--- src/rtl/spi_master.sv ---
// -----------------------------------------------------------------------------
// spi_master
//
// Register-programmed SPI master with software-controlled chip selects.
// One byte is exchanged per transfer, MSB first, as 16 half-periods of
// spi_clk, each lasting DIV+1 clk cycles.
//
// Optional feature macro: SPI_MASTER_MODES_EN
//   defined   : CTRL[3] (cpol) and CTRL[4] (cpha) select SPI modes 0..3.
//   undefined : CTRL[4:3] read 0 and ignore writes; mode 0 only.
//
// Register map (reg_addr):
//   0 DATA   write: load tx byte and start; read: last received byte
//   1 STATUS [0] busy (RO), [1] done (W1C), [2] overrun (W1C)
//   2 CTRL   [2:0] cs_en, [3] cpol, [4] cpha, [7] ie
//   3 DIV    half-period length minus 1
//   others read 0
//
// Ports:
//   clk          in   system clock, rising edge
//   reset        in   synchronous, active-low
//   reg_addr     in   [4:0] register select
//   reg_data_in  in   [7:0] write data
//   reg_write    in   write strobe, one cycle per write
//   reg_data_out out  [7:0] combinational read data
//   spi_clk      out  serial clock
//   spi_mosi     out  serial data out
//   spi_miso     in   serial data in
//   spi_cs       out  [2:0] chip selects, active-low
//   interrupt    out  level interrupt (done & ie)
// -----------------------------------------------------------------------------
module spi_master (
    input  logic       clk,
    input  logic       reset,
    input  logic [4:0] reg_addr,
    input  logic [7:0] reg_data_in,
    input  logic       reg_write,
    output logic [7:0] reg_data_out,
    output logic       spi_clk,
    output logic       spi_mosi,
    input  logic       spi_miso,
    output logic [2:0] spi_cs,
    output logic       interrupt
);

    localparam logic [0:0] ST_IDLE = 1'b0;
    localparam logic [0:0] ST_RUN  = 1'b1;

    localparam logic [4:0] ADDR_DATA   = 5'd0;
    localparam logic [4:0] ADDR_STATUS = 5'd1;
    localparam logic [4:0] ADDR_CTRL   = 5'd2;
    localparam logic [4:0] ADDR_DIV    = 5'd3;

    logic [0:0] r_state;
    logic [7:0] r_tx;
    logic [7:0] r_shift;
    logic [7:0] r_rx;
    logic [7:0] r_div;
    logic [7:0] r_cnt;
    logic [3:0] r_half;
    logic       r_sclk;
    logic       r_mosi;
    logic       r_done;
    logic       r_ovr;
    logic       r_ie;
    logic [2:0] r_cs_en;

    logic w_cpol;
    logic w_cpha;
    logic w_busy;
    logic w_wr_data;
    logic w_wr_status;
    logic w_wr_ctrl;
    logic w_wr_div;
    logic w_last;
    logic w_lead;

    assign w_busy      = (r_state == ST_RUN);
    assign w_wr_data   = reg_write && (reg_addr == ADDR_DATA);
    assign w_wr_status = reg_write && (reg_addr == ADDR_STATUS);
    assign w_wr_ctrl   = reg_write && (reg_addr == ADDR_CTRL);
    assign w_wr_div    = reg_write && (reg_addr == ADDR_DIV);
    assign w_last      = (r_half == 4'd15);
    // Half-periods are counted from 0, so the edge ending an even-indexed
    // half-period is an odd-numbered (leading) edge.
    assign w_lead      = ~r_half[0];

`ifdef SPI_MASTER_MODES_EN
    logic r_cpol;
    logic r_cpha;

    // Mode bits are frozen while a transfer is in flight.
    always_ff @(posedge clk) begin
        if (!reset) begin
            r_cpol <= 1'b0;
            r_cpha <= 1'b0;
        end else if (w_wr_ctrl && !w_busy) begin
            r_cpol <= reg_data_in[3];
            r_cpha <= reg_data_in[4];
        end
    end

    assign w_cpol = r_cpol;
    assign w_cpha = r_cpha;
`else
    assign w_cpol = 1'b0;
    assign w_cpha = 1'b0;
`endif

    always_ff @(posedge clk) begin
        if (!reset) begin
            r_state <= ST_IDLE;
            r_tx    <= 8'h00;
            r_shift <= 8'h00;
            r_rx    <= 8'h00;
            r_div   <= 8'h00;
            r_cnt   <= 8'h00;
            r_half  <= 4'd0;
            r_sclk  <= 1'b0;
            r_mosi  <= 1'b0;
            r_done  <= 1'b0;
            r_ovr   <= 1'b0;
            r_ie    <= 1'b0;
            r_cs_en <= 3'b000;
        end else begin
            if (w_wr_ctrl) begin
                r_cs_en <= reg_data_in[2:0];
                r_ie    <= reg_data_in[7];
            end
            if (w_wr_div && !w_busy) begin
                r_div <= reg_data_in;
            end

            // W1C first; any set later in this block takes priority.
            if (w_wr_status && reg_data_in[1]) begin
                r_done <= 1'b0;
            end
            if (w_wr_status && reg_data_in[2]) begin
                r_ovr <= 1'b0;
            end
            if (w_wr_data && w_busy) begin
                r_ovr <= 1'b1;
            end

            if (r_state == ST_IDLE) begin
                r_sclk <= w_cpol;
                if (w_wr_data) begin
                    r_state <= ST_RUN;
                    r_tx    <= reg_data_in;
                    r_cnt   <= r_div;
                    r_half  <= 4'd0;
                    // cpha=0 presents the MSB before the first edge; cpha=1
                    // waits for the first leading edge.
                    if (!w_cpha) begin
                        r_mosi <= reg_data_in[7];
                    end
                end
            end else begin
                if (r_cnt != 8'd0) begin
                    r_cnt <= r_cnt - 8'd1;
                end else begin
                    r_cnt <= r_div;
                    if (w_last) begin
                        // 16th half-period: clock returns to idle level; with
                        // cpha=1 this is the final trailing (sampling) edge.
                        r_state <= ST_IDLE;
                        r_sclk  <= w_cpol;
                        r_done  <= 1'b1;
                        r_rx    <= w_cpha ? {r_shift[6:0], spi_miso} : r_shift;
                    end else begin
                        r_half <= r_half + 4'd1;
                        r_sclk <= ~r_sclk;
                        if (w_lead) begin
                            if (w_cpha) begin
                                r_mosi <= r_tx[7];
                                r_tx   <= {r_tx[6:0], 1'b0};
                            end else begin
                                r_shift <= {r_shift[6:0], spi_miso};
                            end
                        end else begin
                            if (w_cpha) begin
                                r_shift <= {r_shift[6:0], spi_miso};
                            end else begin
                                r_mosi <= r_tx[6];
                                r_tx   <= {r_tx[6:0], 1'b0};
                            end
                        end
                    end
                end
            end
        end
    end

    always_comb begin
        reg_data_out = 8'h00;
        case (reg_addr)
            ADDR_DATA:   reg_data_out = r_rx;
            ADDR_STATUS: reg_data_out = {5'b00000, r_ovr, r_done, w_busy};
            ADDR_CTRL:   reg_data_out = {r_ie, 2'b00, w_cpha, w_cpol, r_cs_en};
            ADDR_DIV:    reg_data_out = r_div;
            default:     reg_data_out = 8'h00;
        endcase
    end

    assign spi_clk   = r_sclk;
    assign spi_mosi  = r_mosi;
    assign spi_cs    = ~r_cs_en;
    assign interrupt = r_done & r_ie;

endmodule

--- config.mk ---
export PLATFORM = asap7
export DESIGN_NAME = spi_master
export DESIGN_NICKNAME = d
export VERILOG_FILES = /design/src/rtl/spi_master.sv
export SDC_FILE = /design/constraint.sdc
export NUM_CORES = 1
export LEC_CHECK = 0
export ABC_AREA = 1
export BUFFER_PORTS_ARGS = -buffer_cell BUFx2_ASAP7_75t_R
export CAP_MARGIN = 40
export CORE_MARGIN = 0.75
export CORE_UTILIZATION = 30
export CORNER = WC
export DETAILED_ROUTE_END_ITERATION = 10
export SLEW_MARGIN = 10
export SYNTH_ARGS = -nofsm -noshare
export SYNTH_HDL_FRONTEND = slang
export SYNTH_SLANG_ARGS = --single-unit
export TNS_END_PERCENT = 10
--- constraint.sdc ---
# times in ps, capacitances in fF
create_clock -name clk -period 550 [get_ports clk]
set_clock_uncertainty 10 [all_clocks]
set_input_delay 0 -clock clk [delete_from_list [all_inputs] [get_ports clk]]
set_output_delay 0 -clock clk [all_outputs]
set_load 5 [all_outputs]
==> flow_summary.ini, run 1 <==
[run_status]
status = completed

[hold_path]
whs_path_depth = 4
hold_path.startpoint = reg_addr[0]
hold_class = in -> reg
holdPathEnd = r_div[5]$_SDFFE_PN0P_

[clocking]
clock-sinks = 52
cts_buffers = 5
clk_latency_ps = 87
cts_tree = done
htreeDepth = 2
root_buffer = BUFx4
path_clk_slew_ps = 48
cts.repair_timing.setup_buffer_count = 0
clk_path_buf_depth = 2

[grt]
overflow = 0
grt_pass1_wl_um = 1280
gr-usage-all-layers_pct = 5.56
grt_max_degree = 24
grt_pass1_vias = 2747

[synth]
synth_area_leaders = DFFHQNx1 35%, AOI21x1 12%, OA21x2 7.1%
netlist-cell-type-count = 32
netlist_area_sq_um = 42.9
synth.avg_cell_area_sq_um = 0.128
synthFlopType = DFFHQNx1
ys_seq_area_share_pct = 35.4
ys_ff_latch = 52
ys_warn_count = 1
yosys.area.top_type_share_pct = 35.4
synth_top_cell_by_area = DFFHQNx1
ys_async_sr_fraction_pct = 0
synth_cells = 336
syn-num-nets = 353

[finish]
layout_commonest_cell = BUFx2
drive_gt1_share_pct = 37.7
area_growth_pct = 16.1
final_nets = 409
final_cell_count_no_fill = 481
diodes = 0
final_cell_mix = 66 x BUFx2, 51 x DFFHQNx1, 44 x INVx1, 44 x AOI21x1, 30 x OA21x2
final_area_sq_um = 49.8

[setup_path]
r2r-end = r_shift[0]$_SDFFE_PN0P_
crit_buf_inv = 1
cp_data_arrival_time_ps = 494
critPathSlowestCell = DFFHQNx1
crit_start = r_cnt[0]$_SDFFE_PN0P_
endpoint_kind = flip-flop
regToRegSetupSlack_ps = 113
cp.required_ps = 606
crit_family = simple AND/OR/NAND/NOR gates
startpoint_type = flip-flop
cp_max_fo = 17
max_stage_delay_ps = 105
worst-setup-path-type = reg -> reg
r2r-start = r_cnt[0]$_SDFFE_PN0P_
cp_cell_sequence = NAND2x2 -> NOR2x2 -> NAND3x2 -> NOR2x2 -> NAND2x2 -> OA21x2 -> BUFx2
r2r.worst_path.cells = 7

[drt]
antenna_left = 0
wl_um = 776
wl_per_cell_um = 1.61
vias = 2872
drc = 0
first_pass_iters = 3
viasPerCell = 5.97
drt_iter0_markers = 39

[timing]
grt_setup_unrepaired = no
setup_viol = 0
period_needed_ps = 437
worst_pin_slew_ps = 167
slew_headroom_pct = 47.7
final.period_utilization_pct = 79.5
final_hold_viol_count = 0
setup_tns_ps = 0
clock.fmax_ghz = 2.29
drv_slew = 0

[floorplan]
rows = 44
die-area_sq_um = 181
die_w_um = 13.5
start_util_pct = 30.2
io_pins = 31
coreArea_sq_um = 142
die_h_um = 13.5

[placement]
hpwlAfterDp_um = 584
portBuffers = 30
dp.cells = 439
place.gp.congestion = 0.564
placed_area_sq_um = 46.1

[pwr]
ir_drop_mv = 1.11
power.leakage_nw = 656
power_density_nw_per_um2 = 3390

[job]
maxCapViolCount = 0
-- what timing repair did --
action / CTS / global route
gates resized for setup: 0 / 0
hold buffers: 34 / 0
hold endpoints to repair: 26 / 0
-- flip-flops by register name, summed over array words and instances, names as in the netlist, 3 cells and up --
name	cells
r_div	8
r_shift	8
r_cnt	8
r_cs_en	3
r_half	4
r_tx	7
r_rx	8
-- through the flow --
stage	util (%)	hold WS [ps]	total power, mW	worst slack [ps]
final	35.1	4.17	0.169	113
after floorplan	-	7.14	0.104	155
after CTS	35.1	2.45	0.170	115
after global routing	35.1	3.37	0.173	93.6
after global placement	32.5	33.3	0.107	130
after detailed placement	32.5	33.3	0.107	125
-- cell families (layout without fill, tap and decap cells) --
group,after synthesis,in the layout,synth area share (%)
AO/OA/AOI/OAI,116,116,29.9
AND/OR/NAND/NOR,99,99,24.2
buffers and inverters,66,123,9.39
flip-flops,52,52,35.4
XOR/XNOR,3,3,1.12
-- report_power, final --
group | total [mW] | leakage [nW] | internal (mW) | switching (mW)
Clock | 0.0629 | 23.5 | 0.0337 | 0.0291
Combinational | 0.0162 | 501 | 0.00646 | 0.00925
Sequential | 0.0895 | 131 | 0.0887 | 0.000654
Total | 0.169 | 656 | 0.129 | 0.0390
-- worst reg2reg max path, stage delays in order (launching register included) --
cell,delay (ps)
DFFHQNx1,105
NAND2x2,39
NOR2x2,38
NAND3x2,42
NOR2x2,32
NAND2x2,64
OA21x2,60
BUFx2,26
-- metal layers --
metal	up-vias	wire length, um	GRT usage [%]
M1	1205	-	-
M3	96	390	11.6
M6	0	0	0
M4	28	31	1.36
M7	-	0	0
M2	1543	334	12.6
M5	0	19	1.35
-- how the worst max path moves through the flow --
stage                                   end  slack (ps)  depth (start not counted)
floorplan                r_state$_SDFF_PN0_         155                          7
global placement       r_rx[0]$_SDFFE_PN0P_         130                          4
detailed placement     r_rx[2]$_SDFFE_PN0P_         125                          4
CTS                 r_shift[0]$_SDFFE_PN0P_         115                          7
global route        r_shift[0]$_SDFFE_PN0P_          94                          7
finish              r_shift[0]$_SDFFE_PN0P_         113                          7
-- Yosys cell counts (all sizes together), types with 7 or more instances --
| library cell | n |
|---|---|
| DFFHQN | 52 |
| BUF | 18 |
| INV | 48 |
| OA21 | 30 |
| NOR2 | 31 |
| NAND2 | 34 |
| OAI22 | 7 |
| AO21 | 17 |
| OAI21 | 13 |
| AND3 | 11 |
| AND2 | 7 |
| AOI21 | 44 |
-- cell type report --
cell class              instances  area (sq um)
well taps                      88          2.57
multi-input cells             218          23.7
clock inverters                 1        0.0729
clock buffers                   7          1.15
flip-flops and latches         52          15.2
repair buffers                 67          4.93
inverters                      48          2.20
fillers                       710          92.0
Note: power is estimated with default switching activity, not from simulation.
==> run 2: changes to the inputs <==
==> constraint.sdc (replaced) <==
# times in ps, capacitances in fF
create_clock -name clk -period 360 [get_ports clk]
set_clock_uncertainty 10 [all_clocks]
set_input_delay 0 -clock clk [delete_from_list [all_inputs] [get_ports clk]]
set_output_delay 0 -clock clk [all_outputs]
set_load 5 [all_outputs]
==> flow_summary.ini, run 2 (same netlist as run 1, synthesis figures left out) <==
[timing]
worst_pin_slew_ps = 151
setup_viol = 25
slew_headroom_pct = 52.7
fin_ws_ps = -14.0
final.period_utilization_pct = 104
drv_slew = 0
final_hold_viol_count = 0
clock.fmax_ghz = 2.67
setup_tns_ps = -177
hold_slack_ps = 3.08
period_needed_ps = 374
grt_setup_unrepaired = yes

[finish]
final_nets = 447
area_growth_pct = 23.8
diodes = 0
final_area_sq_um = 53.1
layout_commonest_cell = BUFx2
drive_gt1_share_pct = 43.2
final_cell_mix = 87 x BUFx2, 52 x DFFHQNx1, 44 x AOI21x1
ff_latch_area_sq_um = 15.2
multi_input_area_sq_um = 23.9
n_fill_cell = 709

[setup_path]
worst-setup-path-type = reg -> reg
regToRegSetupSlack_ps = -14
cp_max_fo = 6
r2r-end = r_cnt[5]$_SDFFE_PN0P_
startpoint_type = flip-flop
endpoint_kind = flip-flop
cp_data_arrival_time_ps = 429
r2r.worst_path.cells = 8
cp.required_ps = 415
r2r-start = r_cnt[3]$_SDFFE_PN0P_

[placement]
portBuffers = 30
hpwlAfterDp_um = 633
pre_cts_slack_ps = -13.3
place.gp.congestion = 0.551
placed_area_sq_um = 49.0

[pwr]
switching_power_mw = 0.0617
power_frac_comb_pct = 11.0
swShare_pct = 25.6
p_seq_share_pct = 56.6
internal_power_mw = 0.179
pwr-share-clk_pct = 32.4
p_total_mw = 0.241
ir_drop_mv = 1.62
power.leakage_nw = 749
power_density_nw_per_um2 = 4550

[floorplan]
die_h_um = 13.5
coreArea_sq_um = 142
io_pins = 31
start_util_pct = 30.2
die-area_sq_um = 181
die_w_um = 13.5
rows = 44

[clocking]
htreeDepth = 2
clk_latency_ps = 87
path_clk_slew_ps = 47
clock-sinks = 52
cts_tree = done
cts_buffers = 5
root_buffer = BUFx4
clk_path_buf_depth = 2

[hold_path]
hold_class = in -> reg
whs_path_depth = 5
holdPathEnd = r_cs_en[0]$_SDFFE_PN0P_
hold_path.startpoint = reg_addr[4]

[grt]
grt_pass1_vias = 2998
gr-usage-all-layers_pct = 5.77
grt_pass1_wl_um = 1350
grt_max_degree = 21
overflow = 0

[drt]
wl_um = 818
wl_per_cell_um = 1.58
drt_iter0_markers = 30
viasPerCell = 6.00
first_pass_iters = 3
drc = 0
vias = 3114
antenna_left = 0

[job]
maxCapViolCount = 0

[run_status]
status = complete, but fails checks
violations = setup timing
-- run 2: cell types whose count changed in the layout (fill, tap and decap cells not counted), sizes merged --
cell,delta
BUF,+36
INV,+1
NAND3,+1
-- run 2: cell type report --
type | instances | share of cell area [%]
multi-input combinational | 219 | 45.0
sequential | 52 | 28.6
timing repair buffer | 104 | 15.6
tap | 88 | 4.84
inverter | 48 | 4.18
clock buffer | 6 | 1.35
clock inverter | 2 | 0.412
-- run 2: how the worst max path moves through the flow --
| stage | start | endpoint | cells after the start |
|---|---|---|---|
| 2_1_floorplan | r_cnt[0]$_SDFFE_PN0P_ | spi_mosi$_SDFFE_PN0P_ | 8 |
| 3_3_place_gp | r_cnt[1]$_SDFFE_PN0P_ | r_shift[0]$_SDFFE_PN0P_ | 6 |
| 3_5_place_dp | r_cnt[1]$_SDFFE_PN0P_ | r_shift[0]$_SDFFE_PN0P_ | 6 |
| 4_1_cts | r_cnt[3]$_SDFFE_PN0P_ | r_tx[5]$_SDFFE_PN0P_ | 7 |
| 5_1_grt | r_cnt[1]$_SDFFE_PN0P_ | r_cnt[5]$_SDFFE_PN0P_ | 8 |
| 6_report | r_cnt[3]$_SDFFE_PN0P_ | r_cnt[5]$_SDFFE_PN0P_ | 8 |
-- run 2: worst max-delay path, stage by stage (launching register included) --
cell	delay (ps)
DFFHQNx1	93
NAND2x1	36
NOR2x2	34
NAND3x2	38
NAND2x2	30
BUFx3	44
AOI21x1	25
OAI21x1	22
AOI21x1	19
-- run 2: timing repair --
item | 4_1_cts | 5_1_grt
gates cloned | 0 | 1
setup buffers | 4 | 1
pin swaps | 10 | 8
hold buffers | 31 | 0
endpoints found under the hold margin | 26 | 0
gates resized for setup | 5 | 4
endpoints found under the setup margin | 36 | 38
-- run 2: metal layers --
| metal | wire (um) | GRT usage, % | part of all wire, % | vias to the layer above |
|---|---|---|---|---|
| M1 | - | - | - | 1283 |
| M2 | 340 | 12.8 | 42 | 1686 |
| M3 | 414 | 12.1 | 51 | 116 |
| M4 | 37 | 1.49 | 4.5 | 29 |
| M5 | 25 | 1.49 | 3.1 | 0 |
| M6 | 0 | 0 | 0 | 0 |
| M7 | 0 | 0 | 0 | - |
-- run 2: stage by stage --
stage | cells | utilization (%)
floorplan | 336 | -
global placement | 474 | 34.6
detailed placement | 474 | 34.6
CTS | 517 | 37.2
global route | 519 | 37.4
finish | 519 | 37.4
-- run 2: power groups by stage --
stage / registers (mW) / logic (mW) / clock network [mW]
floorplan: 0.143 / 0.0158 / 0
global placement: 0.143 / 0.0223 / 0
detailed placement: 0.143 / 0.0224 / 0
CTS: 0.137 / 0.0267 / 0.0798
global route: 0.137 / 0.0280 / 0.0841
finish: 0.137 / 0.0267 / 0.0782
==> run 3: changes to the inputs <==
--- a/config.mk
+++ b/config.mk
@@ -8,12 +8,13 @@
 export ABC_AREA = 1
 export BUFFER_PORTS_ARGS = -buffer_cell BUFx2_ASAP7_75t_R
 export CAP_MARGIN = 40
+export CORE_ASPECT_RATIO = 0.8
 export CORE_MARGIN = 0.75
 export CORE_UTILIZATION = 30
 export CORNER = WC
 export DETAILED_ROUTE_END_ITERATION = 10
+export GPL_ROUTABILITY_DRIVEN = 0
 export SLEW_MARGIN = 10
 export SYNTH_ARGS = -nofsm -noshare
 export SYNTH_HDL_FRONTEND = slang
 export SYNTH_SLANG_ARGS = --single-unit
-export TNS_END_PERCENT = 10
==> flow_summary.ini, run 3 (same netlist as run 1, synthesis figures left out) <==
[run_status]
status = complete, but fails checks
violations = setup timing

[placement]
hpwlAfterDp_um = 654
dp.cells = 460
pre_cts_slack_ps = -23.9
portBuffers = 30

[setup_path]
crit_family = simple AND/OR/NAND/NOR gates
endpoint_kind = flip-flop
critPathSlowestCell = DFFHQNx1
cp_cell_sequence = NAND2x2 -> NOR2x2 -> NAND3x2 -> NAND2x2 -> BUFx6f -> AOI21x1 -> OAI21x1 -> AOI21x1
startpoint_type = flip-flop
crit_buf_inv = 1
cp_data_arrival_time_ps = 431
regToRegSetupSlack_ps = -19
cp_max_fo = 6
r2r.worst_path.cells = 8
max_stage_delay_ps = 99
cp.required_ps = 412
cp_num_cells = 8
worst-setup-path-type = reg -> reg
r2r-end = r_cnt[3]$_SDFFE_PN0P_
r2r-start = r_cnt[1]$_SDFFE_PN0P_

[finish]
layout_commonest_cell = BUFx2
diodes = 0
final_cell_mix = 95 x BUFx2, 52 x DFFHQNx1, 44 x AOI21x1
area_growth_pct = 28.5
final_util_pct = 39.2
final_cell_count_no_fill = 518
drive_gt1_share_pct = 46.4
final_nets = 456

[grt]
grtUsagem3_pct = 11.9
grt_pass1_vias = 3034
grt_max_degree = 22
grt_use_m2_pct = 16.2
overflow = 0
gr-usage-m4_pct = 1.61
grt_pass1_wl_um = 1490
gr-max-usage-layer = M2
gr-usage-all-layers_pct = 6.36

[hold_path]
whs_path_depth = 6
holdPathEnd = r_div[4]$_SDFFE_PN0P_
hold_class = in -> reg
hold_path.startpoint = reg_data_in[4]

[timing]
final_hold_viol_count = 0
slew_headroom_pct = 48.4
clock.fmax_ghz = 2.64
setup_viol = 25
setup_tns_ps = -228
final.period_utilization_pct = 105
grt_setup_unrepaired = yes
period_needed_ps = 379
fin_ws_ps = -18.8
drv_slew = 0
worst_pin_slew_ps = 165

[floorplan]
die_w_um = 14.9
rows = 39
die-area_sq_um = 181
die_h_um = 12.2
start_util_pct = 30.5
io_pins = 31
coreArea_sq_um = 140

[job]
maxCapViolCount = 0

[drt]
wl_um = 912
wl_per_cell_um = 1.76
route.m3.wl_um = 418
antenna_left = 0
viasPerCell = 6.28
wl_m4_um = 53
drc = 0
drt-m2-wl_um = 422
drt_iter0_markers = 50
first_pass_iters = 4
vias = 3253

[pwr]
power.leakage_nw = 791
p_total_mw = 0.280
ir_drop_mv = 1.58
power_density_nw_per_um2 = 5080

[clocking]
cts_tree = done
root_buffer = BUFx4
cts_buffers = 5
clock-sinks = 52
clk_latency_ps = 88
htreeDepth = 2
path_clk_slew_ps = 49
clk_path_buf_depth = 2
## run 3: timing repair
item	4_1_cts	5_1_grt
resized for setup	22	4
endpoints found under the hold margin	25	0
gates cloned	3	1
pin swaps	26	11
setup endpoints to repair	38	41
hold buffers	35	0
setup buffers	9	2
## run 3: layer usage
metal  part of all wire (%)  vias up
M5                      1.9        0
M2                       46     1805
M7                        0        -
M3                       46      120
M1                        -     1303
M6                        0        0
M4                      5.8       25
## run 3: report_power, final
group	leakage (nW)	switching, mW	internal, mW
Sequential	131	0.000911	0.135
Combinational	629	0.0159	0.0120
Clock	30.9	0.0491	0.0657
Total	791	0.0659	0.213
## run 3: through the flow
stage	instance area (sq um)	hold WS, ps
2_1_floorplan	42.9	7.14
3_3_place_gp	48.3	32.7
3_5_place_dp	48.3	33.2
4_1_cts	54.7	2.50
5_1_grt	55.1	3.83
6_report	55.1	2.56
## run 3: area by class of cell
class	instances	area (sq um)
well taps	78	2.27
repair buffers	111	9.00
multi-input cells	221	24.7
clock buffers	7	1.39
flip-flops and latches	52	15.2
clock inverters	1	0.321
fillers	660	85.4
inverters	48	2.23
## run 3: worst max path at each step
stage                                     start                    end  slack [ps]
after detailed placement  r_cnt[1]$_SDFFE_PN0P_     r_state$_SDFF_PN0_         -24
after CTS                    r_state$_SDFF_PN0_        reg_data_out[0]         -20
final                     r_cnt[1]$_SDFFE_PN0P_  r_cnt[3]$_SDFFE_PN0P_         -19
after floorplan           r_cnt[0]$_SDFFE_PN0P_     r_state$_SDFF_PN0_         -28
after global routing      r_cnt[1]$_SDFFE_PN0P_  r_cnt[5]$_SDFFE_PN0P_         -32
after global placement    r_cnt[1]$_SDFFE_PN0P_     r_state$_SDFF_PN0_         -19
## run 3: tightest hold or removal path: stages
cell	delay (ps)
BUFx2	23
BUFx2	26
BUFx2	29
INVx1	13
AOI21x1	14
OA21x2	24
